### config.mk
export PLATFORM = ihp-sg13g2
export DESIGN_NAME = ym_bus_writer
export DESIGN_NICKNAME = d
export VERILOG_FILES = /design/src/rtl/ym_bus_pkg.sv /design/src/rtl/ym_cmd_fifo.sv /design/src/rtl/ym_bus_writer.sv
export SDC_FILE = /design/constraint.sdc
export NUM_CORES = 1
export LEC_CHECK = 0
export ABC_CLOCK_PERIOD_IN_PS = 2300
export BUFFER_PORTS_ARGS = -buffer_cell sg13g2_buf_4
export CAP_MARGIN = 20
export CELL_PAD_IN_SITES_DETAIL_PLACEMENT = 0
export CELL_PAD_IN_SITES_GLOBAL_PLACEMENT = 2
export CORE_MARGIN = 24
export CORE_UTILIZATION = 30
export CTS_CLUSTER_DIAMETER = 40
export DETAILED_ROUTE_END_ITERATION = 16
export PLACE_DENSITY_LB_ADDON = 0.1
export SYNTH_ARGS = -nofsm -noshare
export SYNTH_HDL_FRONTEND = slang
export SYNTH_SLANG_ARGS = --single-unit
export TNS_END_PERCENT = 30
### constraint.sdc
create_clock -name clk -period 2.3 [get_ports clk]
set_clock_uncertainty 0.15 [all_clocks]
set_input_delay 0.23 -clock clk [delete_from_list [all_inputs] [get_ports clk]]
set_output_delay 0.23 -clock clk [all_outputs]
set_load 0.1 [all_outputs]
### src/rtl/ym_bus_pkg.sv
// ---------------------------------------------------------------------------
// ym_bus_pkg : shared FSM state and command types for the YM bus writer
// Rev 1.0
// ---------------------------------------------------------------------------
`default_nettype none

package ym_bus_pkg;

  typedef enum logic [3:0] {
    IDLE     = 4'd0,
    A_SETUP  = 4'd1,
    A_STROBE = 4'd2,
    A_HOLD   = 4'd3,
    A_WAIT   = 4'd4,
    D_SETUP  = 4'd5,
    D_STROBE = 4'd6,
    D_HOLD   = 4'd7,
    D_WAIT   = 4'd8
  } state_t;

  typedef struct packed {
    logic [4:0] chip;
    logic       port;
    logic [7:0] reg_addr;
    logic [7:0] data;
  } cmd_t;

  localparam int CMD_W = $bits(cmd_t);

  function automatic int max_int(input int a, input int b);
    return (a > b) ? a : b;
  endfunction

endpackage

`default_nettype wire

### src/rtl/ym_cmd_fifo.sv
// ---------------------------------------------------------------------------
// ym_cmd_fifo : single-clock command FIFO with full/empty flags
// Rev 1.0 ; DEPTH must be a power of two, >= 2
// ---------------------------------------------------------------------------
`default_nettype none

module ym_cmd_fifo #(
  parameter int DEPTH = 4,
  parameter int WIDTH = 22
) (
  input  logic             clk,
  input  logic             rst,
  input  logic             push,
  input  logic [WIDTH-1:0] wdata,
  input  logic             pop,
  output logic [WIDTH-1:0] rdata,
  output logic             full,
  output logic             empty
);

  localparam int AW = $clog2(DEPTH);

  logic [AW:0]      wr_ptr;
  logic [AW:0]      rd_ptr;
  logic [WIDTH-1:0] mem [DEPTH];
  logic             do_push;
  logic             do_pop;

  // A pop in the same cycle frees the slot, so a full FIFO can still take a push.
  assign do_push = push && (!full || pop);
  assign do_pop  = pop && !empty;

  assign empty = (wr_ptr == rd_ptr);
  assign full  = (wr_ptr[AW] != rd_ptr[AW]) && (wr_ptr[AW-1:0] == rd_ptr[AW-1:0]);
  assign rdata = mem[rd_ptr[AW-1:0]];

  always_ff @(posedge clk) begin
    if (rst) begin
      wr_ptr <= '0;
      rd_ptr <= '0;
    end else begin
      if (do_push) wr_ptr <= wr_ptr + 1'b1;
      if (do_pop)  rd_ptr <= rd_ptr + 1'b1;
    end
  end

  always_ff @(posedge clk) begin
    if (do_push) mem[wr_ptr[AW-1:0]] <= wdata;
  end

endmodule

`default_nettype wire

### src/rtl/ym_bus_writer.sv
// ---------------------------------------------------------------------------
// ym_bus_writer : queued, timed address/data write engine for YM sound chips
// Rev 1.0 ; optional address-phase cache enabled by YM_ADDR_CACHE_EN
// ---------------------------------------------------------------------------
`default_nettype none

module ym_bus_writer
  import ym_bus_pkg::*;
#(
  parameter int FIFO_DEPTH = 4,
  parameter int SETUP_CYC  = 2,
  parameter int PULSE_CYC  = 4,
  parameter int HOLD_CYC   = 2,
  parameter int ADDR_WAIT  = 32,
  parameter int DATA_WAIT  = 200
) (
  input  logic       clk,
  input  logic       rst,
  input  logic       cmd_valid,
  output logic       cmd_ready,
  input  logic [4:0] cmd_chip,
  input  logic       cmd_port,
  input  logic [7:0] cmd_reg,
  input  logic [7:0] cmd_data,
  output logic [4:0] cs,
  output logic [1:0] addr,
  output logic [7:0] din,
  output logic       wr_n,
  output logic       busy,
  output logic       overflow
);

  localparam int MAX_DUR = max_int(max_int(max_int(SETUP_CYC, PULSE_CYC),
                                           max_int(HOLD_CYC, ADDR_WAIT)), DATA_WAIT);
  localparam int CNT_W   = $clog2(MAX_DUR + 1);

  // Every timed state lasts at least one cycle, so N-1 never underflows.
  localparam logic [CNT_W-1:0] SETUP_LD = CNT_W'(SETUP_CYC - 1);
  localparam logic [CNT_W-1:0] PULSE_LD = CNT_W'(PULSE_CYC - 1);
  localparam logic [CNT_W-1:0] HOLD_LD  = CNT_W'(HOLD_CYC - 1);
  localparam logic [CNT_W-1:0] AWAIT_LD = CNT_W'(ADDR_WAIT - 1);
  localparam logic [CNT_W-1:0] DWAIT_LD = CNT_W'(DATA_WAIT - 1);

  state_t           state;
  state_t           state_nx;
  logic [CNT_W-1:0] cnt;
  logic [CNT_W-1:0] cnt_nx;

  cmd_t             in_cmd;
  cmd_t             head;
  cmd_t             cur;
  cmd_t             active;
  logic             fifo_full;
  logic             fifo_empty;
  logic             push;
  logic             pop;
  logic             ready_en;
  logic             cache_hit;

  logic [4:0]       cs_nx;
  logic [1:0]       addr_nx;
  logic [7:0]       din_nx;
  logic             wr_n_nx;

  assign in_cmd    = '{chip: cmd_chip, port: cmd_port, reg_addr: cmd_reg, data: cmd_data};
  assign cmd_ready = ready_en && !fifo_full;
  assign push      = cmd_valid && cmd_ready;
  assign busy      = !fifo_empty || (state != IDLE);

  ym_cmd_fifo #(
    .DEPTH (FIFO_DEPTH),
    .WIDTH (CMD_W)
  ) u_fifo (
    .clk   (clk),
    .rst   (rst),
    .push  (push),
    .wdata (in_cmd),
    .pop   (pop),
    .rdata (head),
    .full  (fifo_full),
    .empty (fifo_empty)
  );

`ifdef YM_ADDR_CACHE_EN
  logic        cache_valid;
  logic [13:0] cache_key;

  assign cache_hit = cache_valid && (cache_key == {head.chip, head.port, head.reg_addr});

  // A dropped chip-0 command breaks the chain of known address latches.
  always_ff @(posedge clk) begin
    if (rst) begin
      cache_valid <= 1'b0;
      cache_key   <= '0;
    end else if (pop) begin
      if (head.chip == 5'd0) begin
        cache_valid <= 1'b0;
      end else begin
        cache_valid <= 1'b1;
        cache_key   <= {head.chip, head.port, head.reg_addr};
      end
    end
  end
`else
  assign cache_hit = 1'b0;
`endif

  // State register and shared down-counter
  always_ff @(posedge clk) begin
    if (rst) begin
      state <= IDLE;
      cnt   <= '0;
    end else begin
      state <= state_nx;
      cnt   <= cnt_nx;
    end
  end

  // Next-state logic
  always_comb begin
    state_nx = state;
    pop      = 1'b0;
    case (state)
      IDLE: begin
        if (!fifo_empty) begin
          pop = 1'b1;
          if (head.chip != 5'd0) state_nx = cache_hit ? D_SETUP : A_SETUP;
        end
      end
      A_SETUP:  if (cnt == '0) state_nx = A_STROBE;
      A_STROBE: if (cnt == '0) state_nx = A_HOLD;
      A_HOLD:   if (cnt == '0) state_nx = A_WAIT;
      A_WAIT:   if (cnt == '0) state_nx = D_SETUP;
      D_SETUP:  if (cnt == '0) state_nx = D_STROBE;
      D_STROBE: if (cnt == '0) state_nx = D_HOLD;
      D_HOLD:   if (cnt == '0) state_nx = D_WAIT;
      D_WAIT:   if (cnt == '0) state_nx = IDLE;
      default:  state_nx = IDLE;
    endcase
  end

  always_comb begin
    cnt_nx = cnt;
    if (state_nx != state) begin
      case (state_nx)
        A_SETUP,  D_SETUP:  cnt_nx = SETUP_LD;
        A_STROBE, D_STROBE: cnt_nx = PULSE_LD;
        A_HOLD,   D_HOLD:   cnt_nx = HOLD_LD;
        A_WAIT:             cnt_nx = AWAIT_LD;
        D_WAIT:             cnt_nx = DWAIT_LD;
        default:            cnt_nx = '0;
      endcase
    end else if (cnt != '0) begin
      cnt_nx = cnt - 1'b1;
    end
  end

  // Outputs are decoded from the next state and registered, so the bus
  // changes on the same edge as the state and wr_n cannot glitch.
  assign active = pop ? head : cur;

  always_comb begin
    cs_nx   = '0;
    addr_nx = '0;
    din_nx  = '0;
    wr_n_nx = !((state_nx == A_STROBE) || (state_nx == D_STROBE));
    case (state_nx)
      A_SETUP, A_STROBE, A_HOLD: begin
        cs_nx   = active.chip;
        addr_nx = {active.port, 1'b0};
        din_nx  = active.reg_addr;
      end
      D_SETUP, D_STROBE, D_HOLD: begin
        cs_nx   = active.chip;
        addr_nx = {active.port, 1'b1};
        din_nx  = active.data;
      end
      default: ;
    endcase
  end

  always_ff @(posedge clk) begin
    if (rst) begin
      cs       <= '0;
      addr     <= '0;
      din      <= '0;
      wr_n     <= 1'b1;
      cur      <= '0;
      ready_en <= 1'b0;
      overflow <= 1'b0;
    end else begin
      cs       <= cs_nx;
      addr     <= addr_nx;
      din      <= din_nx;
      wr_n     <= wr_n_nx;
      ready_en <= 1'b1;
      if (pop) cur <= head;
      if (cmd_valid && !cmd_ready) overflow <= 1'b1;
    end
  end

endmodule

`default_nettype wire

==> run_results.csv, run 1 <==
group,metric,value,unit
hold_path,hp-class,"flip-flop to flip-flop",
global_route,grt_max_degree,17,
synthesis,netlist-cell-type-count,33,
worst_setup_path,worstPathArrival,2100,ps
die,start_util,30.82,%
die,die-width,249.8,microns
power,power,10.01,mW
die,core,39630,sq um
outcome,status,"finished, violations left",
synthesis,yosysSeqAreaShare,59.36,%
power,p_leak,1595,nW
final_layout,drive_above_1_share,15.76,%
detailed_routing,viasPerCell,5.470,
sta,holdWs,156.4,ps
power,clkPwrFrac,29.8,%
sta,fin_crit_sh,88.00,%
sta,rsz0062_at_grt,"false",
clock_network,cts_inserted_buffers,49,
synthesis,yosysTopAreaCell,"dfrbpq_1",
global_route,grt_overflow_total,0,
synthesis,yosysMostFrequentCell,"dfrbpq_1",
worst_setup_path,crit_fanout,8,
final_layout,diodes,0,
power,p_per_area,636.7,nW/um^2
detailed_routing,wl_per_cell,28.42,microns
sta,max-slew-margin-rel,79.53,%
sta,drv_slew,0,
synthesis,synth_cells,496,
detailed_routing,totalWireLength,22.00,mm
placed_design,port-buffer-count,43,
power,seqPwrFrac,46.1,%
global_route,grt_pass1_vias,4845,
clock_network,h-tree-depth,5,
clock_network,cts_hold_buf,24,
die,num_io_pins,44,
power,max-vdd-ir-drop,8.320,mV
clock_network,post_cts_resize_count,0,
power,p_int,7.556,mW
worst_setup_path,start_kind,"flip-flop",
final_layout,n_fill_cell,2413,
global_route,grt_usage,4.902,%
placed_design,dp_slack,255.7,ps
synthesis,yosys.area.top_type_share,59.36,%
global_route,antenna_found_initial,0,
placed_design,place_hpwl,16.40,mm
worst_setup_path,cpPeakStageDelay,420,ps
die,taps,0,
power,p_switching,2.454,mW
clock_network,cts_tree,"built",
synthesis,ys_ff_latch,148,
clock_network,clock_path_buffers,3,
clock_network,clk_latency,370,ps
die,die-area,62390,sq um
clock_network,cts.clk_slew.worst_paths,30,ps
sta,worstMarginPinSlew,513.3,ps
detailed_routing,drtIter0Drc,123,
final_layout,syn2layout_area_growth,28.73,%
synthesis,ys_top_cells_by_area,"dfrbpq_1 59%, mux2_1 15%, mux4_1 6.9%, nand2_1 1.9%, a21oi_1 1.9%",
sta,fin_crit,2024,ps
synthesis,avgSynthCellArea,24.63,sq um
synthesis,syn_area,12210,sq um
power,comb_power_share,24.1,%
sta,setup_tns,0,ps
worst_setup_path,end_kind,"flip-flop",
sta,fanout_violations,1,
die,rows,52,
worst_setup_path,crit_family,"simple AND/OR/NAND/NOR gates",
final_layout,layout.nets,789,
synthesis,ys.flop_type,"dfrbpq_1",
sta,fmax,0.4941,GHz
worst_setup_path,crit_chain,"nor3_1 > nand2_1 > a221oi_1 > a21oi_2 > nor2b_2 > buf_2 > nor4_2",
synthesis,synth_common_cells,"148 x dfrbpq_1, 98 x mux2_1, 32 x nand2_1",
placed_design,placedCellCount,689,
detailed_routing,drtAntennaViolNets,0,
final_layout,final_cells,774,
outcome,violations,"max-fanout violations",
power,switching_share,24.51,%
worst_setup_path,critical_path_class,"flip-flop to flip-flop",
sta,setup_viol_count_final,0,
worst_setup_path,cp.buffers_inverters,1,
sta,setup_ws,276.0,ps
worst_setup_path,required,2380,ps
worst_setup_path,cp_slowest_cell,"a221oi_1",
job,maxCapViolations,0,
clock_network,clock_sinks,148,
placed_design,gp_congestion,0.4957,
global_route,grt_first_pass_wirelength,34.27,mm
detailed_routing,drc,0,
sta,hold_viol,0,
detailed_routing,firstDrtPassIters,4,
clock_network,postCtsSetupBuffers,0,
clock_network,cts_root_buf,"buf_8",
synthesis,synth_warnings,1,
detailed_routing,vias,4234,
die,die_h,249.8,microns
==> power by group through the flow <==
stage | sequential [mW] | combinational, mW | clock, mW
2_1_floorplan | 4.78 | 1.78 | 0
3_3_place_gp | 4.65 | 2.43 | 0
3_5_place_dp | 4.66 | 2.43 | 0
4_1_cts | 4.63 | 2.47 | 3.04
5_1_grt | 4.67 | 2.64 | 3.17
6_report | 4.61 | 2.41 | 2.99
==> flip-flops by register name, indices dropped and copies added, names as in the netlist, named ones only <==
register       cells
cnt                8
ready_en           1
cs                 5
din                8
u_fifo.wr_ptr      3
addr               2
cur               22
overflow           1
state              4
wr_n               1
u_fifo.rd_ptr      3
u_fifo.mem        88
==> final timing paths <==
kind / from / to / slack (ps) / cells after the start
worst max-delay path: state[2]$_SDFF_PP0_ / din[4]$_SDFF_PP0_ / 280 / 7
worst min register to register: overflow$_SDFFE_PP0P_ / overflow$_SDFFE_PP0P_ / 160 / 2
worst max register to register: state[2]$_SDFF_PP0_ / din[4]$_SDFF_PP0_ / 280 / 7
worst min-delay path: overflow$_SDFFE_PP0P_ / overflow$_SDFFE_PP0P_ / 160 / 2
==> layer usage <==
metal / wire length, microns / part of all wire [%] / GRT usage [%]
Metal2: 10860 / 49 / 10.69
Metal3: 11120 / 51 / 9.031
Metal5: 0 / 0 / 0
Metal4: 12 / 0.055 / 0
==> cells by family (layout without fill, tap and decap cells) <==
| group | count (synthesis) | after routing | share of synthesized area [%] |
|---|---|---|---|
| AOI/OAI and AO/OA | 48 | 48 | 3.966 |
| xor gates and xnor gates | 13 | 13 | 1.545 |
| buffers and inverters | 40 | 171 | 3.877 |
| DFF | 148 | 148 | 59.36 |
| muxes | 120 | 120 | 21.42 |
| other | 1 | 148 | 0.05942 |
| and+or+nand+nor | 126 | 126 | 9.774 |
==> cell usage in the layout, fill, tap and decap left out, drive strengths merged <==
master	instances
or2	1
nor3	8
and3	1
xor2	6
o21ai	14
nor4	7
nor2	28
nor2b	9
a21oi	30
nand4	6
buf	127
or3	4
xnor2	7
mux2	98
tiehi	148
dfrbpq	148
a221oi	4
nand3	15
mux4	22
and4	1
inv	20
dlygate4sd3	24
and2	11
nand2	32
nand2b	3
==> area by class of cell <==
type,instances,area (sq um),share of cell area [%]
clock buffers,49,1504,9.566
tie cells,148,1074,6.831
repair buffers,102,1303,8.285
clock inverters,12,65.32,0.4154
inverters,8,43.55,0.2769
multi-input cells,307,4483,28.51
flip-flops and latches,148,7250,46.11
==> tightest hold or removal path: stages (launching register included) <==
cell,delay [ps]
dfrbpq_1,180
inv_1,40
a21oi_1,50
==> stage by stage <==
| step | cell area (sq um) | utilization, % |
|---|---|---|
| 6_report | 15720 | 39.68 |
| 5_1_grt | 15720 | 39.68 |
| 4_1_cts | 15720 | 39.68 |
| 3_5_place_dp | 13760 | 34.73 |
| 3_3_place_gp | 13760 | 34.73 |
| 2_1_floorplan | 13280 | - |
Note: power is estimated with default switching activity, not from simulation.
==> run 2: changes to the inputs <==
Settings changed: ABC_CLOCK_PERIOD_IN_PS 2300 to 1800.
Clock period 2.3 ns to 1.8 ns, I/O delays scaled along.
==> run 2 against run 1 <==
The run still ends with max-fanout violations unresolved. Combinational power grew 43%. First-iteration DRC count shrank 20%. Flip-flop and latch count is the same. Non-clock buffer count grew 30. Critical endpoint is now busy. Routed wire length grew 2.1%. Setup slack lost 160 ps. Clock power grew 28%. Sequential power grew 27%. Worst hold slack lost 13 ps. Largest cell class unchanged. Utilization grew 1.1 points. Cell count grew 3.9%. Register-to-register slack lost 140 ps.
==> run_results.csv, run 2 (synthesis results as in run 1) <==
group,metric,value,unit
clock_network,clock_path_buffers,3,
detailed_routing,drc,0,
worst_setup_path,required,1470,ps
placed_design,place_hpwl,16.67,mm
placed_design,port-buffer-count,43,
final_layout,final_cells,804,
die,core,39630,sq um
clock_network,h-tree-depth,5,
worst_setup_path,critical_path_class,"flip-flop to output port",
global_route,antenna_found_initial,0,
detailed_routing,vias,4331,
clock_network,cts_inserted_buffers,49,
detailed_routing,drtAntennaViolNets,0,
final_layout,layout.nets,819,
global_route,grt_overflow_total,0,
final_layout,diodes,0,
worst_setup_path,start_kind,"flip-flop",
final_layout,final_cell_mix,"148 x dfrbpq_1, 148 x tiehi, 98 x mux2_1",
job,maxCapViolations,0,
placed_design,gp_congestion,0.4911,
worst_setup_path,worstPathArrival,1360,ps
outcome,violations,"max-fanout violations",
global_route,grt_pass1_vias,4967,
detailed_routing,viasPerCell,5.387,
die,start_util,30.82,%
sta,holdWs,143.6,ps
sta,rsz0062_at_grt,"true",
worst_setup_path,crit_fanout,7,
sta,setup_viol_count_final,0,
detailed_routing,firstDrtPassIters,4,
power,p_leak,1582,nW
die,die-width,249.8,microns
die,rows,52,
global_route,grt_usage,5.010,%
power,max-vdd-ir-drop,9.669,mV
sta,fanout_violations,1,
clock_network,clk_latency,370,ps
global_route,grt_first_pass_wirelength,34.71,mm
clock_network,clock_sinks,148,
power,p_per_area,812.4,nW/um^2
detailed_routing,drtIter0Drc,99,
die,num_io_pins,44,
sta,fin_crit,1687,ps
final_layout,n_fill_cell,2358,
global_route,grt_max_degree,17,
final_layout,final_core_util,40.73,%
sta,worstMarginPinSlew,408.9,ps
sta,fin_crit_sh,93.74,%
final_layout,post-route-cell-area,16140,sq um
detailed_routing,totalWireLength,22.45,mm
die,die-area,62390,sq um
sta,drv_slew,0,
sta,max-slew-margin-rel,83.69,%
placed_design,placedCellCount,717,
sta,fmax,0.5926,GHz
detailed_routing,wl_per_cell,27.93,microns
placed_design,placed_area,14100,sq um
die,die_h,249.8,microns
outcome,status,"finished, violations left",
clock_network,cts_root_buf,"buf_8",
worst_setup_path,end_kind,"output port",
sta,setup_tns,0,ps
die,taps,0,
final_layout,largest_reg_flops,88,
sta,hold_viol,0,
clock_network,cts.clk_slew.worst_paths,30,ps
clock_network,cts_tree,"built",
final_layout,syn2layout_area_growth,32.14,%
hold_path,hp-class,"flip-flop to flip-flop",
final_layout,drive_above_1_share,17.79,%
-- run 2: changes by cell type in the layout (fill, tap and decap cells not counted), sizes merged --
cell | previous run | this run
buf | 127 | 157
-- run 2: path summary, 6_finish.rpt --
kind,start,to,slack [ps],cells past startpoint
hold reg to reg,overflow$_SDFFE_PP0P_,overflow$_SDFFE_PP0P_,140,2
setup / recovery,u_fifo.rd_ptr[2]$_SDFFE_PP0P_,busy,110,5
hold / removal,overflow$_SDFFE_PP0P_,overflow$_SDFFE_PP0P_,140,2
setup reg to reg,flip-flop,din[1]$_SDFF_PP0_,140,8
-- run 2: critical path: stages (launching register included) --
cell,delay (ps)
dfrbpq_1,220
xor2_1,140
nor3_1,170
buf_4,170
nand2_1,110
buf_4,170
-- run 2: metal layers --
layer,part of all wire [%],wire (microns),global-route usage (%),vias up
Metal4,0.55,124,0,0
Metal3,49,11030,8.960,22
Metal1,-,-,-,2378
Metal5,0,0,0,-
Metal2,50,11300,11.27,1931
-- run 2: area by class of cell --
type	count	area (sq um)	area share [%]
flip-flops and latches	148	7250	44.92
multi-input cells	307	4496	27.86
clock buffers	49	1504	9.319
clock inverters	12	65.32	0.4047
inverters	8	43.55	0.2698
tie cells	148	1074	6.655
repair buffers	132	1707	10.58
-- run 2: through the flow --
| stage | worst slack (ps) | power [mW] |
|---|---|---|
| finish | 112.6 | 13.11 |
| global route | -20.77 | 13.73 |
| CTS | 6.207 | 13.23 |
| detailed placement | -11.39 | 9.322 |
| global placement | 0.1834 | 9.315 |
| floorplan | 4.878 | 8.372 |
-- run 2: where the power goes --
part | switching, mW | internal [mW]
Combinational | 1.79 | 1.64
Clock | 1.17 | 2.65
Sequential | 0.271 | 5.59
-- run 2: what timing repair did --
action,CTS,global route
setup endpoints to repair,3,62
endpoints found under the hold margin,99,0
setup buffers,0,2
cloned,0,0
hold buffers,24,0
pin swaps,0,3
resized for setup,2,6
==> run 3: changes to the inputs <==
Settings changed: RECOVER_POWER from default to 100.
==> run 3 against run 2 <==
The run still ends with max-fanout violations unresolved. Maximum frequency is 0.77% lower. Sequential power hardly changed. Cell count stayed put. Register-to-register slack worse by 20 ps. Utilization is 0.55 points lower. Routed wire length hardly changed. Critical path type unchanged. Largest power group unchanged. Highest routed layer unchanged.
==> run_results.csv, run 3 (synthesis results as in run 1) <==
group,metric,value,unit
final_layout,n_fill_cell,2385,
power,max-vdd-ir-drop,9.560,mV
die,num_io_pins,44,
die,taps,0,
power,p_per_area,813.8,nW/um^2
hold_path,min_to,"overflow$_SDFFE_PP0P_",
detailed_routing,drtAntennaViolNets,0,
global_route,grt_usage,5.010,%
sta,drv_slew,0,
worst_setup_path,cp_slowest_cell,"dfrbpq_1",
clock_network,clock_path_buffers,3,
detailed_routing,wirelength_metal2,11.31,mm
clock_network,clk_latency,370,ps
clock_network,cts_tree,"built",
sta,fmax,0.5881,GHz
die,die-area,62390,sq um
outcome,status,"finished, violations left",
outcome,violations,"max-fanout violations",
final_layout,syn2layout_area_growth,30.35,%
hold_path,holdPathStages,2,
worst_setup_path,crit_fanout,7,
final_layout,largest_reg_flops,88,
final_layout,multiInputGateArea,4471,sq um
detailed_routing,routed-wl-metal4,101,microns
placed_design,gp_congestion,0.4911,
clock_network,cts_root_buf,"buf_8",
clock_network,h-tree-depth,5,
sta,fanout_violations,1,
worst_setup_path,end_kind,"output port",
global_route,grt_pass1_vias,4967,
worst_setup_path,worstPathArrival,1370,ps
sta,rsz0062_at_grt,"true",
worst_setup_path,cpPeakStageDelay,230,ps
power,power,12.96,mW
worst_setup_path,timing.rr.end,"u_fifo.mem[0][7]$_DFFE_PP_",
hold_path,min-delay-start,"overflow$_SDFFE_PP0P_",
job,maxCapViolations,0,
sta,fin_crit,1701,ps
placed_design,port-buffer-count,43,
worst_setup_path,crit_family,"buffers and inverters",
detailed_routing,totalWireLength,22.44,mm
clock_network,clock_sinks,148,
worst_setup_path,path_common_cell,"buf_4",
die,start_util,30.82,%
final_layout,diodes,0,
detailed_routing,vias,4316,
final_layout,final_cells,804,
detailed_routing,viasPerCell,5.368,
power,p_leak,1586,nW
placed_design,place_hpwl,16.67,mm
die,rows,52,
worst_setup_path,r2r_slack,120,ps
final_layout,layout.nets,819,
worst_setup_path,start_kind,"flip-flop",
detailed_routing,wl_per_cell,27.91,microns
worst_setup_path,crit_chain,"xor2_1 > nor3_1 > buf_4 > nand2_1 > buf_4",
hold_path,hp-class,"flip-flop to flip-flop",
clock_network,cts_inserted_buffers,49,
die,core,39630,sq um
sta,max-slew-margin-rel,82.88,%
final_layout,drive_above_1_share,14.55,%
sta,worstMarginPinSlew,429.3,ps
detailed_routing,firstDrtPassIters,4,
sta,setup_viol_count_final,0,
global_route,grt_first_pass_wirelength,34.71,mm
worst_setup_path,required,1470,ps
final_layout,final_cell_mix,"148 x dfrbpq_1, 148 x tiehi, 98 x mux2_1",
die,die_h,249.8,microns
worst_setup_path,critical_path_class,"flip-flop to output port",
global_route,antenna_found_initial,0,
die,die-width,249.8,microns
sta,hold_viol,0,
final_layout,seq_area,7250,sq um
worst_setup_path,worst_r2r_startpoint,"u_fifo.wr_ptr[0]$_SDFFE_PP0P_",
detailed_routing,metal3_wirelength,11.03,mm
global_route,grt_max_degree,17,
detailed_routing,drc,0,
worst_setup_path,crit_cells,5,
sta,setup_tns,0,ps
sta,fin_crit_sh,94.47,%
detailed_routing,drtIter0Drc,107,
global_route,grt_overflow_total,0,
clock_network,cts.clk_slew.worst_paths,30,ps
worst_setup_path,reg2regPathDepth,8,
worst_setup_path,cp.buffers_inverters,2,
placed_design,placedCellCount,717,
[run 3: repair_timing]
| action | in CTS | in global routing |
|---|---|---|
| pin swaps | 0 | 3 |
| setup buffers | 0 | 2 |
| hold endpoints to repair | 99 | 0 |
| gates resized for setup | 2 | 6 |
| endpoints found under the setup margin | 3 | 62 |
| hold buffers | 24 | 0 |
[run 3: tightest hold or removal path, cell delays in order, from the launching register on]
cell	delay [ps]
dfrbpq_1	170
inv_1	30
a21oi_1	50
[run 3: final cells by class]
cell class	instances	area share, %
sequential	148	45.54
multi-input combinational	307	28.08
clock buffer	49	9.447
timing repair buffer	132	9.504
inverter	8	0.2735
clock inverter	12	0.4103
tie	148	6.746
[run 3: worst max path at each step]
| stage | slack, ps | end | startpoint |
|---|---|---|---|
| final | 100 | busy | u_fifo.rd_ptr[2]$_SDFFE_PP0P_ |
| after global routing | -20 | busy | u_fifo.rd_ptr[2]$_SDFFE_PP0P_ |
| after CTS | 6 | cnt[2]$_SDFFE_PP0P_ | flip-flop |
| after detailed placement | -10 | din[6]$_SDFF_PP0_ | flip-flop |
| after global placement | 0.2 | din[5]$_SDFF_PP0_ | flip-flop |
| after floorplan | 5 | u_fifo.mem[0][10]$_DFFE_PP_ | u_fifo.wr_ptr[1]$_SDFFE_PP0P_ |
[run 3: metal layers]
metal | GRT usage, % | part of all wire, % | vias up
Metal5 | 0 | 0 | -
Metal4 | 0 | 0.45 | 0
Metal3 | 8.960 | 49 | 22
Metal2 | 11.27 | 50 | 1920
Metal1 | - | - | 2374
[run 3: report_power, final]
part / internal [mW] / switching [mW]
Sequential: 5.59 / 0.263
Clock: 2.65 / 1.17
Combinational: 1.51 / 1.77
Total: 9.75 / 3.20
[run 3: per-stage QoR]
stage	util [%]	hold slack, ps	setup slack, ps	area (sq um)
6_report	40.18	137.2	99.49	15920
5_1_grt	40.18	151.1	-20.77	15920
4_1_cts	40.55	148.0	6.207	16070
3_5_place_dp	35.59	138.5	-11.39	14100
3_3_place_gp	35.59	133.1	0.1834	14100
2_1_floorplan	-	132.1	4.878	13280
